`src/rtl/tone_decoder.sv`:
```
// Measures the rise-to-rise period of a square-wave tone and reports a debounced C4..C5 note index.
// Outputs update the cycle after the synchronized rising edge; silence is declared after TIMEOUT clocks without an edge.
module tone_decoder #(
  parameter int CNT_W     = 20,
  parameter int TIMEOUT   = 500000,
  parameter int TOL_SHIFT = 6,
  parameter int P0        = 382226,
  parameter int P1        = 340530,
  parameter int P2        = 303370,
  parameter int P3        = 286344,
  parameter int P4        = 255102,
  parameter int P5        = 227273,
  parameter int P6        = 202478,
  parameter int P7        = 191113
) (
  input  logic             clk,
  input  logic             reset,
  input  logic             tone_in,
  output logic [CNT_W-1:0] period,
  output logic             period_valid,
  output logic [2:0]       note,
  output logic             note_valid,
  output logic             silence
);

  typedef enum logic [1:0] {IDLE, ARMED, MEASURE} state_t;

  localparam logic [CNT_W-1:0] CNT_MAX = '1;
  localparam logic [CNT_W-1:0] TMO     = CNT_W'(TIMEOUT);
  localparam logic [CNT_W-1:0] PTAB [8] = '{CNT_W'(P0), CNT_W'(P1), CNT_W'(P2), CNT_W'(P3),
                                            CNT_W'(P4), CNT_W'(P5), CNT_W'(P6), CNT_W'(P7)};

  state_t           state, state_nxt;
  logic             s1, s2, s3;
  logic             rise;
  logic [CNT_W-1:0] cnt;
  logic             meas, tmo;
  logic             cls_hit;
  logic [2:0]       cls_idx;
  logic             cand_vld;
  logic [2:0]       cand;

  // Distance is taken in whichever order is non-negative, so no wider arithmetic is needed.
  function automatic logic near(input logic [CNT_W-1:0] c, input logic [CNT_W-1:0] p);
    logic [CNT_W-1:0] d;
    d = (c >= p) ? (c - p) : (p - c);
    return d <= (p >> TOL_SHIFT);
  endfunction

  always_ff @(posedge clk) begin
    if (reset) begin
      s1 <= 1'b0;
      s2 <= 1'b0;
      s3 <= 1'b0;
    end else begin
      s1 <= tone_in;
      s2 <= s1;
      s3 <= s2;
    end
  end

  assign rise = s2 & ~s3;

  // Reloading with 1 makes the value seen on the next rise equal the exact edge spacing.
  always_ff @(posedge clk) begin
    if (reset)               cnt <= '0;
    else if (rise)           cnt <= CNT_W'(1);
    else if (cnt != CNT_MAX) cnt <= cnt + CNT_W'(1);
  end

  always_comb begin
    cls_hit = 1'b0;
    cls_idx = 3'd0;
    for (int k = 0; k < 8; k++) begin
      if (near(cnt, PTAB[k])) begin
        cls_hit = 1'b1;
        cls_idx = 3'(k);
      end
    end
  end

  always_ff @(posedge clk) begin
    if (reset) state <= IDLE;
    else       state <= state_nxt;
  end

  always_comb begin
    state_nxt = state;
    meas      = 1'b0;
    tmo       = 1'b0;
    case (state)
      IDLE: if (rise) state_nxt = ARMED;
      ARMED: begin
        if (rise) begin
          state_nxt = MEASURE;
          meas      = 1'b1;
        end else if (cnt >= TMO) begin
          state_nxt = IDLE;
        end
      end
      MEASURE: begin
        if (rise) begin
          meas = 1'b1;
        end else if (cnt >= TMO) begin
          tmo       = 1'b1;
          state_nxt = IDLE;
        end
      end
      default: state_nxt = IDLE;
    endcase
  end

  always_ff @(posedge clk) begin
    if (reset) begin
      period       <= '0;
      period_valid <= 1'b0;
      note         <= 3'd0;
      note_valid   <= 1'b0;
      silence      <= 1'b1;
      cand_vld     <= 1'b0;
      cand         <= 3'd0;
    end else begin
      period_valid <= meas;
      if (meas) begin
        period  <= cnt;
        silence <= 1'b0;
        if (cls_hit && cand_vld && (cls_idx == cand)) begin
          note       <= cand;
          note_valid <= 1'b1;
        end else begin
          cand_vld   <= cls_hit;
          cand       <= cls_idx;
          note_valid <= 1'b0;
        end
      end else if (tmo) begin
        period     <= '0;
        note_valid <= 1'b0;
        silence    <= 1'b1;
        cand_vld   <= 1'b0;
      end
    end
  end

endmodule
```
`config.mk`:
```
export PLATFORM = asap7
export DESIGN_NAME = tone_decoder
export DESIGN_NICKNAME = d
export VERILOG_FILES = /design/src/rtl/tone_decoder.sv
export SDC_FILE = /design/constraint.sdc
export NUM_CORES = 1
export LEC_CHECK = 0
export ABC_AREA = 0
export BUFFER_PORTS_ARGS = -buffer_cell BUFx2_ASAP7_75t_R
export CORE_MARGIN = 2
export CORE_UTILIZATION = 35
export CORNER = WC
export DETAILED_ROUTE_END_ITERATION = 10
export MAX_ROUTING_LAYER = M5
export PLACE_DENSITY_LB_ADDON = 0.3
export SYNTH_ARGS = -nofsm -noshare
export SYNTH_HDL_FRONTEND = slang
export SYNTH_SLANG_ARGS = --single-unit
```
`constraint.sdc`:
```
# times in ps, capacitances in fF
create_clock -name clk -period 1050 [get_ports clk]
set_input_delay 52.5 -clock clk [delete_from_list [all_inputs] [get_ports clk]]
set_output_delay 52.5 -clock clk [all_outputs]
set_load 2 [all_outputs]
```
Word level (Yosys, flattened, before mapping)
Index checks and enable logic that the tools add are counted.
{"block": "classes", "div_mod_pow": 0, "bitwise_logic": 3, "shifts": 0, "n_mux": 44, "n_lt_le_gt_ge": 17, "eq_ne": 7, "multipliers": 0, "reduce_logical": 11, "addsub": 17}
{"op": "2-to-1 mux 20 bit", "count": 10}
{"op": ">= comparator 20 x 19 -> 1 bit, second input constant", "count": 5}
{"op": ">= comparator 20 x 18 -> 1 bit, second input constant", "count": 4}
{"op": "<= comparator 20 x 12 -> 1 bit, second input constant", "count": 4}
{"op": "<= comparator 20 x 13 -> 1 bit, second input constant", "count": 4}
{"op": "subtractor 18 x 20 -> 20 bit, first input constant", "count": 4}
{"op": "subtractor 19 x 20 -> 20 bit, first input constant", "count": 4}
{"op": "subtractor 20 x 18 -> 20 bit, second input constant", "count": 4}
{"op": "subtractor 20 x 19 -> 20 bit, second input constant", "count": 4}
{"op": "2-to-1 mux 1 bit", "count": 23}
{"op": "adder 20 x 1 -> 20 bit, second input constant", "count": 1}
{"op": "!= test 20 bit, second input constant", "count": 1}
{"op": "2-to-1 mux 3 bit", "count": 6}
{"op": "2-to-1 mux 2 bit", "count": 4}
{"op": "AND reduction 2 bit", "count": 4}
{"op": "!= test 2 bit, second input constant", "count": 3}
{"op": "one-hot mux 2 bit (3 select lines)", "count": 1}
{"op": "nonzero test 2 bit", "count": 2}
{"op": "OR reduction 2 bit", "count": 2}
{"op": "== test 3 bit", "count": 1}
{"op": "== test 2 x 1 -> 1 bit, second input constant", "count": 1}
{"op": "== test 2 bit, second input constant", "count": 1}
{"op": "logical AND 1 bit", "count": 2}
{"op": "logical NOT 2 bit", "count": 1}
{"op": "other kinds (2)", "count": 3}
{"block": "totals", "ram_bits": 0, "latch_bits": 0, "inputBits": 3, "romBits": 0, "output_inout_bits": 26, "mem_count": 0, "reg_bits": 55}

Logic depth before layout (Yosys ltp)
Gate-level depths: netlist (run 1).
{"block": "depth", "word_depth": 15, "depth_mapped": 16, "mapped_depth_nobuf": 13}

Worst setup path before layout (run 1)
OpenSTA, ideal clock, no wires.
{"block": "synth_timing", "kind": "register to register", "start": "reg cnt[14]", "end": "reg note[2]", "setup_slack_ps": 171.7, "setup_ps": 29.8, "n_path_buf": 1, "synth_period_minus_slack_ps": 878.3, "arrival_time_ps": 848.5, "stages_incl_launch_ff": 15, "path_cell_list": "DFFHQNx1 -> BUFx4f -> OR3x1 -> OR5x2 -> NAND2x2 -> AO31x2 -> AO33x2 -> XNOR2x2 -> OR5x1 -> OR4x1 -> OA33x2 -> OA211x2 -> OA211x2 -> AND3x1 -> AOI211x1"}
{"block": "synth_via", "elab_chain_len": 14, "word_cells_on_any_way": 59, "classes_between": "16 x add/sub; 16 x order compare; 1 x eq/ne; 23 x mux; 3 x reduce/logical"}
{"item": "from (decl)", "line_no": "36", "source": "logic [CNT_W-1:0] cnt;"}
{"item": "from (signal assigned)", "line_no": "68", "source": "else if (cnt != CNT_MAX) cnt <= cnt + CNT_W'(1);"}
{"item": "subtractor 19 x 20 -> 20 bit (tied with other cells)", "line_no": "46", "source": "d = (c >= p) ? (c - p) : (p - c);"}
{"item": "2-to-1 mux 20 bit", "line_no": "46"}
{"item": "<= comparator 20 x 13 -> 1 bit", "line_no": "47", "source": "return d <= (p >> TOL_SHIFT);"}
{"item": "2-to-1 mux 1 bit (8 in a row)", "line_no": "75", "source": "if (near(cnt, PTAB[k])) begin"}
{"item": "logical AND 1 bit", "line_no": "127", "source": "if (cls_hit && cand_vld && (cls_idx == cand)) begin"}
{"item": "logical AND 1 bit *", "line_no": "127"}
{"item": "AND reduction 2 bit (no line) *"}
{"item": "to (signal assigned)", "line_no": "128", "source": "note <= cand;"}
{"item": "to (decl)", "line_no": "21", "source": "output logic [2:0] note,"}
Every way passes the cells marked *; elsewhere a longest branch is shown, timed or not.
A chain may end at the register's enable or synchronous reset.

Worst setup path after layout (run 1)
{"block": "layout_timing", "start": "reg cnt[14]", "end": "reg cand[1]"}
{"block": "layout_via", "elab_chain_len": 15, "word_cells_on_any_way": 60, "classes_between": "16 x add/sub; 16 x order compare; 1 x eq/ne; 23 x mux; 1 x bitwise; 3 x reduce/logical"}
{"item": "subtractor 19 x 20 -> 20 bit (tied with other cells)", "line_no": "46"}
{"item": "2-to-1 mux 20 bit", "line_no": "46"}
{"item": "<= comparator 20 x 13 -> 1 bit", "line_no": "47"}
{"item": "2-to-1 mux 1 bit (8 in a row)", "line_no": "75"}
{"item": "logical AND 1 bit (2 in a row)", "line_no": "127"}
{"item": "inverter 1 bit (no line)"}
{"item": "AND reduction 2 bit (no line)"}
{"item": "to (signal assigned)", "line_no": "132", "source": "cand <= cls_idx;"}
{"item": "to (decl)", "line_no": "41", "source": "logic [2:0] cand;"}
Several ways; a longest one is shown, not always the timed one.

==> results of run 1 <==
[Yosys cell counts (21+ instances only)]
master and number:
BUFx2 93, AO21x1 83, OR3x1 70, OA21x2 69, NAND2x1 64, INVx1 63, AND3x1 60, DFFHQNx1 55
AND2x2 54, XNOR2x2 47, OA211x2 37, NOR2x1 36, OR2x2 36, OR4x1 35, AND4x1 33, OAI21x1 29
AOI21x1 28, OAI22x1 21
[per-stage QoR]
stage | util | power (mW) | setup slack (ps)
floorplan | - | 0.0601 | 172
global placement | 0.367 | 0.0613 | 104
detailed placement | 0.367 | 0.0612 | 96.2
CTS | 0.371 | 0.0922 | 84.2
global route | 0.371 | 0.0942 | 58.9
finish | 0.371 | 0.0915 | 75.7
[critical path, cell delays in order, from the launching register on]
cell	delay, ps
DFFHQNx2	115
OR3x1	55
OR5x2	115
NAND2x2	56
AO31x2	88
AO33x2	63
XNOR2x2	56
OR5x1	78
OR5x1	65
AO32x1	61
OR5x1	76
AND3x2	46
AO21x1	44
AOI221x1	26
[worst max path at each step]
stage	start	endpoint	slack (ps)	cells past startpoint
global placement	cnt[14]	cand[2]	104	13
CTS	cnt[14]	cand[1]	84	13
global route	cnt[14]	cand[1]	59	13
detailed placement	cnt[14]	cand[1]	96	13
floorplan	cnt[14]	note[2]	172	14
finish	cnt[14]	cand[1]	76	13
[routing by layer]
layer | vias up | part of all wire
M7 | - | 0
M6 | 0 | 0
M3 | 646 | 0.48
M5 | 0 | 0.011
M2 | 5560 | 0.39
M4 | 28 | 0.12
M1 | 3789 | -
[what timing repair did]
action,in CTS,in global routing
hold endpoints to repair,1,0
gates resized for setup,0,0
hold buffers,1,0
setup endpoints to repair,0,0
[cell type report]
type                    instances  area [sq um]  area share
well taps                     132          3.85      0.0322
multi-input cells             821          89.6       0.749
inverters                      63          2.76      0.0230
clock inverters                 1         0.102    0.000854
clock buffers                   7          1.06     0.00890
repair buffers                 79          5.99      0.0501
flip-flops and latches         55          16.2       0.135
[power by group through the flow]
stage          sequential [mW]  clock (mW)  combinational (mW)
2_1_floorplan           0.0516           0             0.00852
3_3_place_gp            0.0516           0             0.00969
3_5_place_dp            0.0516           0             0.00960
4_1_cts                 0.0495      0.0331             0.00966
5_1_grt                 0.0495      0.0346              0.0101
6_report                0.0495      0.0324             0.00968
[cells by family (layout without fill, tap and decap cells)]
kind of cell,Yosys count,in the layout,share of synthesized area
AOI/OAI and AO/OA,342,342,0.356
xor gates and xnor gates,49,49,0.0679
buffers and inverters,161,150,0.0869
DFF,55,55,0.139
and+or+nand+nor,430,430,0.350
[sequential cells by signal, summed over array words and instances (netlist names)]
name and count:
cand 3, cand_vld 1, cnt 20, note 3, note_valid 1, period 20
period_valid 1, s1 1, s2 1, s3 1, silence 1, state 2
==> impl_metrics.py, run 1 <==
metrics = {
    "outcome": {
        "run_status": "finished clean",
    },
    "placement": {
        "dpl_cell_area_sq_um": 118,
        "post-dp-hpwl_mm": 2.58,
        "io_buffers": 28,
        "numPlacedInstances": 1149,
        "routabilityCongestion": 0.701,
    },
    "logic_synthesis": {
        "yosysTopAreaCellShare": 0.139,
        "synth_seq_cells": 55,
        "synthCells": 1037,
        "synth_largest_area_cell": "DFFHQNx1",
        "ys_async_sr_fraction": 0,
        "syn_area_per_cell_sq_um": 0.112,
        "syn_nets": 1040,
        "ys.flop_type": "DFFHQNx1",
        "synth_area_sq_um": 116,
        "synthTopCellsByArea": "DFFHQNx1 (14%), XNOR2x2 (6.5%), AO21x1 (6.3%), OA21x2 (6.1%), BUFx2 (5.9%)",
        "synth_seq_area_share": 0.139,
        "synth_warnings": 1,
        "ys_types": 42,
    },
    "timing": {
        "fin_setup_tns_ps": 0,
        "report.final.slew_viol_count": 0,
        "fin_skew_ps": 8.19,
        "holdWs_ps": 4.01,
        "setup_viol": 0,
        "worst_pin_slew_ps": 221,
        "timing.slew.headroom": 0.311,
        "hold_viol": 0,
        "fin_crit_ps": 974,
        "rsz0062_at_grt": "false",
        "clock.fmax_mhz": 1030,
        "fin_crit_sh": 0.928,
    },
    "setup_path": {
        "regToRegEndpoint": "cand[1]",
        "worst-endpoint-required_ps": 1114,
        "crit_path_end_kind": "flip-flop",
        "cp.arrival_ps": 1038,
        "reg2reg_depth": 13,
        "worstReg2RegStart": "cnt[14]",
        "ff2ff_setup_slack_ps": 76,
        "critPathKind": "reg -> reg",
        "critPathLaunchType": "flip-flop",
        "worstPathMaxFanout": 16,
    },
    "power_and_ir_drop": {
        "pwr-share-clk": 0.354,
        "irDropWorstVdd_mv": 0.441,
        "power.internal_mw": 0.0680,
        "swShare": 0.237,
        "p_leak_nw": 1820,
        "p_per_area_nw_per_um2": 766,
        "pwr-share-comb": 0.106,
        "p_seq_frac": 0.540,
        "switching_power_mw": 0.0217,
    },
    "detailed_routing": {
        "route.detailed.wl_per_inst_microns": 2.87,
        "drt-initial-drc-count": 251,
        "wl_mm": 3.32,
        "vias": 10000,
        "drt-m2-wl_mm": 1.31,
        "first_pass_iters": 4,
        "drc": 0,
        "final_antenna_net_count": 0,
        "wl_m3_mm": 1.59,
        "via_per_inst": 8.66,
        "m4WireLength_microns": 385,
    },
    "cts": {
        "clkTransAtPathRegs_ps": 49,
        "cts_sinks": 55,
        "root_buffer": "BUFx4",
        "tritoncts": "built",
        "clk_latency_ps": 90,
        "htreeDepth": 2,
        "post-cts-setup-buffers": 0,
        "clockBufferDepth": 2,
        "numCtsBuffers": 5,
    },
    "global_route": {
        "m3_usage": 0.156,
        "grt_pass1_vias": 8557,
        "grt_usage": 0.103,
        "grt_pass1_wl_mm": 4.96,
        "gr-max-usage-layer": "M2",
        "m4_usage": 0.0252,
        "grt_overflow": 0,
        "grt_max_degree": 40,
        "use_m2": 0.194,
    },
    "layout": {
        "fin_area_sq_um": 120,
        "mostFrequentLayoutCells": "AO21x1 (83), BUFx2 (71), OR3x1 (70)",
        "syn_to_final_growth_pct": 3.34,
        "nets": 1028,
        "final_cell_count_no_fill": 1158,
        "layout-drive-gt1-share": 0.363,
        "diodes": 0,
        "layout_commonest_cell": "AO21x1",
        "fillCellCount": 1598,
    },
    "floorplanning": {
        "dieArea_sq_um": 492,
        "die_x_microns": 22.2,
        "chipHeight_microns": 22.2,
        "pin_count": 29,
        "initial_core_util": 0.359,
        "design.core.area_sq_um": 322,
        "rows": 66,
    },
    "hold_path": {
        "hold_path_depth": 2,
        "min_from": "reset",
        "min_to": "s2",
        "hold_path.class": "in -> reg",
    },
    "job": {
        "max_cap_viol_count": 0,
    },
}
Power figures use the tool's default switching activity.
==> inputs of run 2 (changes only) <==
BUFFER_PORTS_ARGS = -buffer_cell BUFx4_ASAP7_75t_R   (was -buffer_cell BUFx2_ASAP7_75t_R)
CORE_UTILIZATION = 45   (was 35)
==> run 2 against run 1 <==
- via count rose by 2.2%
- clock-buffer cell count did not move
- sequential share of layout area barely moved
- clock power fell by 3%
- non-clock buffer count fell by 2
- combinational power rose by 2.2%
- critical endpoint unchanged
==> impl_metrics.py, run 2 (synthesis gave the netlist of run 1 again) <==
metrics = {
    "outcome": {
        "run_status": "finished clean",
    },
    "cts": {
        "cts_resized": 0,
        "numCtsBuffers": 5,
        "htreeDepth": 2,
        "cts_sinks": 55,
        "clockBufferDepth": 2,
        "clk_latency_ps": 91,
        "clkTransAtPathRegs_ps": 48,
        "root_buffer": "BUFx4",
        "tritoncts": "built",
    },
    "setup_path": {
        "cpLargestDelayFamily": "compound AO/OA/AOI/OAI gates",
        "ff2ff_setup_slack_ps": 91,
        "crit_chain": "BUFx2, OR4x1, NOR3x1, AOI211x1, OA211x2, OR4x1, AND3x1, AO31x2, AND2x2, AO221x1, OR4x1, AND3x2, AO21x1, AOI221x1",
        "worstPathMaxFanout": 34,
        "crit_buf_inv": 1,
        "cp.arrival_ps": 1025,
        "crit_top_cell": "OR4x1",
        "critPathLaunchType": "flip-flop",
        "worstReg2RegStart": "cnt[12]",
        "critPathKind": "reg -> reg",
        "reg2reg_depth": 14,
        "critPathSlowestCell": "DFFHQNx2",
        "regToRegEndpoint": "cand[1]",
        "cpPeakStageDelay_ps": 104,
        "worst-endpoint-required_ps": 1116,
        "crit_path_end_kind": "flip-flop",
    },
    "hold_path": {
        "hold_path_depth": 3,
        "min_from": "reset",
        "hold_path.class": "in -> reg",
        "min_to": "note_valid",
    },
    "power_and_ir_drop": {
        "power_mw": 0.0906,
        "p_leak_nw": 1880,
        "p_per_area_nw_per_um2": 755,
        "irDropWorstVdd_mv": 0.915,
    },
    "floorplanning": {
        "die_x_microns": 20.0,
        "dieArea_sq_um": 401,
        "rows": 58,
        "initial_core_util": 0.464,
        "design.core.area_sq_um": 249,
        "pin_count": 29,
        "chipHeight_microns": 20.0,
    },
    "detailed_routing": {
        "route.detailed.wl_per_inst_microns": 2.80,
        "drt-m2-wl_mm": 1.20,
        "m4WireLength_microns": 421,
        "via_per_inst": 8.98,
        "final_antenna_net_count": 0,
        "drc": 0,
        "wl_m3_mm": 1.53,
        "vias": 10200,
        "wl_mm": 3.19,
        "first_pass_iters": 6,
        "drt-initial-drc-count": 338,
    },
    "timing": {
        "hold_viol": 0,
        "fin_crit_sh": 0.914,
        "setup_viol": 0,
        "fin_crit_ps": 959,
        "report.final.slew_viol_count": 0,
        "clock.fmax_mhz": 1040,
        "fin_skew_ps": 8.10,
        "worst_pin_slew_ps": 232,
        "fin_setup_tns_ps": 0,
        "fin_ws_ps": 90.8,
        "rsz0062_at_grt": "false",
        "timing.slew.headroom": 0.276,
    },
    "placement": {
        "detailedPlace.worstSlack_ps": 113,
        "io_buffers": 28,
        "routabilityCongestion": 0.752,
        "post-dp-hpwl_mm": 2.48,
    },
    "layout": {
        "fillCellCount": 1350,
        "nets": 1026,
        "diodes": 0,
        "mostFrequentLayoutCells": "AO21x1 (83), OR3x1 (70), OA21x2 (69)",
        "seq_area_sq_um": 16.2,
        "multi_input_area_sq_um": 89.6,
        "layout-drive-gt1-share": 0.361,
        "syn_to_final_growth_pct": 3.64,
        "layout_commonest_cell": "AO21x1",
        "reg_top3": "cnt x20, period x20",
    },
    "global_route": {
        "grt_usage": 0.119,
        "grt_max_degree": 47,
        "grt_overflow": 0,
        "grt_pass1_vias": 8543,
        "grt_pass1_wl_mm": 4.82,
    },
    "job": {
        "max_cap_viol_count": 0,
    },
}
## run 2: changes by cell type in the layout (fill, tap and decap cells not counted)
cell | previous run | this run
BUFx2 | 71 | 41
BUFx3 | 5 | 3
BUFx4 | 5 | 33
BUFx4f | 1 | 0
BUFx5 | 2 | 1
BUFx6f | 1 | 5
INVx3 | 0 | 1
INVx5 | 1 | 0
## run 2: report_power, final
| group | switching (mW) | leakage [nW] | internal, mW |
|---|---|---|---|
| clock network | 0.0160 | 20.2 | 0.0153 |
| logic | 0.00512 | 1710 | 0.00306 |
| registers | 0.000333 | 145 | 0.0489 |
## run 2: worst min-delay path, stage by stage
cell	delay (ps)
BUFx2	19
BUFx4	44
AOI21x1	17
## run 2: area by class of cell
| cell class | count | area share |
|---|---|---|
| tap | 116 | 0.0282 |
| clock buffer | 7 | 0.00851 |
| multi-input combinational | 821 | 0.747 |
| inverter | 63 | 0.0230 |
| clock inverter | 1 | 0.000608 |
| sequential | 55 | 0.135 |
| timing repair buffer | 77 | 0.0574 |
## run 2: how the worst max path moves through the flow
stage	startpoint	end	slack, ps	cells past startpoint
after floorplan	cnt[14]	note[2]	172	14
after global placement	cnt[12]	cand[1]	119	14
after detailed placement	cnt[12]	cand[1]	113	14
after CTS	cnt[12]	cand[2]	104	14
after global routing	cnt[12]	note[2]	71	14
final	cnt[12]	cand[1]	91	14
## run 2: metal layers
| layer | track usage | part of all wire | vias up |
|---|---|---|---|
| M1 | - | - | 3785 |
| M2 | 0.223 | 0.37 | 5621 |
| M3 | 0.180 | 0.48 | 790 |
| M4 | 0.0253 | 0.13 | 45 |
| M5 | 0.0111 | 0.014 | 0 |
| M6 | - | 0 | 0 |
| M7 | - | 0 | - |
## run 2: repair_timing
item | CTS | global route
hold buffers | 2 | 0
setup buffers | 0 | 0
endpoints found under the hold margin | 7 | 0
## run 2: through the flow
stage,hold slack (ps),instances,utilization,area (sq um)
2_1_floorplan,62.1,1037,-,116
3_3_place_gp,72.0,1130,0.476,119
3_5_place_dp,72.6,1130,0.476,119
4_1_cts,14.9,1140,0.481,120
5_1_grt,14.9,1140,0.481,120
6_report,16.8,1140,0.481,120
==> inputs of run 3 (changes only) <==
CORE_UTILIZATION = 40   (was 45)
==> run 3 against run 2 <==
- utilization fell by 5.5 points
- cell count rose by 0.70%
- first-iteration DRC count fell by 14%
- maximum frequency fell by 3.2%
- critical path depth fell by 1
- critical path type unchanged
- highest routed layer unchanged
- setup slack got worse by 32 ps
- combinational power fell by 3.0%
==> impl_metrics.py, run 3 (synthesis gave the netlist of run 1 again) <==
metrics = {
    "outcome": {
        "run_status": "finished clean",
    },
    "hold_path": {
        "hold_path_depth": 3,
        "min_from": "reset",
        "hold_path.class": "in -> reg",
        "min_to": "s2",
    },
    "floorplanning": {
        "design.core.area_sq_um": 283,
        "chipHeight_microns": 21.0,
        "pin_count": 29,
        "dieArea_sq_um": 441,
        "initial_core_util": 0.409,
        "rows": 62,
        "die_x_microns": 21.0,
    },
    "layout": {
        "nets": 1026,
        "layout-drive-gt1-share": 0.361,
        "fin_area_sq_um": 120,
        "mostFrequentLayoutCells": "AO21x1 (83), OR3x1 (70), OA21x2 (69)",
        "diodes": 0,
        "syn_to_final_growth_pct": 4.02,
        "layout_commonest_cell": "AO21x1",
        "reg_top3": "cnt x20, period x20",
    },
    "power_and_ir_drop": {
        "power_mw": 0.0933,
        "p_leak_nw": 1880,
        "p_per_area_nw_per_um2": 775,
        "irDropWorstVdd_mv": 0.657,
    },
    "global_route": {
        "grt_max_degree": 40,
        "grt_overflow": 0,
        "grt_pass1_wl_mm": 4.93,
        "grt_pass1_vias": 8398,
        "grt_usage": 0.114,
    },
    "cts": {
        "clockBufferDepth": 2,
        "cts_resized": 0,
        "htreeDepth": 2,
        "root_buffer": "BUFx4",
        "cts_sinks": 55,
        "numCtsBuffers": 5,
        "tritoncts": "built",
        "hold_buffers": 2,
        "clk_latency_ps": 91,
        "post-cts-setup-buffers": 0,
        "clkTransAtPathRegs_ps": 48,
    },
    "setup_path": {
        "critPathSlowestCell": "OR3x1",
        "cpLargestDelayFamily": "simple AND/OR/NAND/NOR gates",
        "worst-endpoint-required_ps": 1115,
        "critPathKind": "reg -> reg",
        "worstPathMaxFanout": 35,
        "critPathLaunchType": "flip-flop",
        "regToRegEndpoint": "cand[2]",
        "crit_top_cell": "OR5x1",
        "crit_buf_inv": 2,
        "crit_chain": "BUFx3, INVx1, OR3x1, OR4x1, AO33x2, XNOR2x2, OR5x1, OR5x1, AO32x1, OR5x1, AND3x2, AO21x1, AOI221x1",
        "cpPeakStageDelay_ps": 109,
        "reg2reg_depth": 13,
        "crit_path_end_kind": "flip-flop",
        "worstReg2RegStart": "cnt[12]",
        "cp.arrival_ps": 1056,
        "ff2ff_setup_slack_ps": 59,
    },
    "timing": {
        "timing.slew.headroom": 0.333,
        "fin_crit_ps": 991,
        "rsz0062_at_grt": "false",
        "fin_setup_tns_ps": 0,
        "worst_pin_slew_ps": 214,
        "setup_viol": 0,
        "fin_ws_ps": 58.8,
        "fin_skew_ps": 8.91,
        "clock.fmax_mhz": 1010,
        "report.final.slew_viol_count": 0,
        "hold_viol": 0,
        "fin_crit_sh": 0.944,
    },
    "placement": {
        "post-dp-hpwl_mm": 2.56,
        "detailedPlace.worstSlack_ps": 83.9,
        "io_buffers": 28,
        "routabilityCongestion": 0.709,
        "dpl_cell_area_sq_um": 119,
    },
    "detailed_routing": {
        "route.detailed.wl_per_inst_microns": 2.87,
        "vias": 10100,
        "wl_mm": 3.29,
        "drc": 0,
        "final_antenna_net_count": 0,
        "drt-initial-drc-count": 290,
        "via_per_inst": 8.80,
        "first_pass_iters": 4,
    },
    "job": {
        "max_cap_viol_count": 0,
    },
}
-- run 3: changes by cell type in the layout (fill, tap and decap cells not counted) --
cell	previous run	this run
BUFx10	0	1
BUFx2	41	38
BUFx3	3	5
BUFx5	1	2
INVx3	1	0
-- run 3: worst register-to-register path: stages (launching register included) --
cell and delay, ps:
DFFHQNx2 92, BUFx3 83, INVx1 110, OR3x1 110, OR4x1 71, AO33x2 69, XNOR2x2 42, OR5x1 79
OR5x1 66, AO32x1 55, OR5x1 74, AND3x2 46, AO21x1 45, AOI221x1 25
-- run 3: per-stage QoR --
step | util | std cells | hold WS [ps]
floorplan | - | 1037 | 62.1
global placement | 0.421 | 1138 | 72.6
detailed placement | 0.421 | 1138 | 72.7
CTS | 0.425 | 1148 | 19.6
global route | 0.425 | 1148 | 16.5
finish | 0.425 | 1148 | 20.5
-- run 3: worst max-delay path by stage --
stage	start	to	slack, ps	cells after the start
floorplan	cnt[14]	note[2]	172	14
global placement	cnt[12]	cand[1]	91	13
detailed placement	cnt[12]	cand[1]	84	13
CTS	cnt[12]	cand[2]	71	13
global route	cnt[12]	cand[2]	41	14
finish	cnt[12]	cand[2]	59	13
-- run 3: layout make-up --
class,count,area (sq um)
multi-input combinational,821,89.6
clock buffer,8,1.22
sequential,55,16.2
inverter,63,2.76
fill,1461,163
timing repair buffer,77,6.95
tap,124,3.62
-- run 3: routing by layer --
| metal | wire length, microns | share of wire | up-vias | track usage |
|---|---|---|---|---|
| M7 | 0 | 0 | - | - |
| M6 | 0 | 0 | 0 | - |
| M5 | 51 | 0.015 | 0 | 0.00927 |
| M4 | 398 | 0.12 | 61 | 0.0279 |
| M3 | 1580 | 0.48 | 781 | 0.174 |
| M2 | 1260 | 0.38 | 5472 | 0.212 |
| M1 | - | - | 3785 | - |
-- run 3: power breakdown --
| group | switching (mW) | internal [mW] |
|---|---|---|
| Sequential | 0.000724 | 0.0490 |
| Clock | 0.0158 | 0.0181 |
| Combinational | 0.00467 | 0.00320 |
| Total | 0.0212 | 0.0702 |
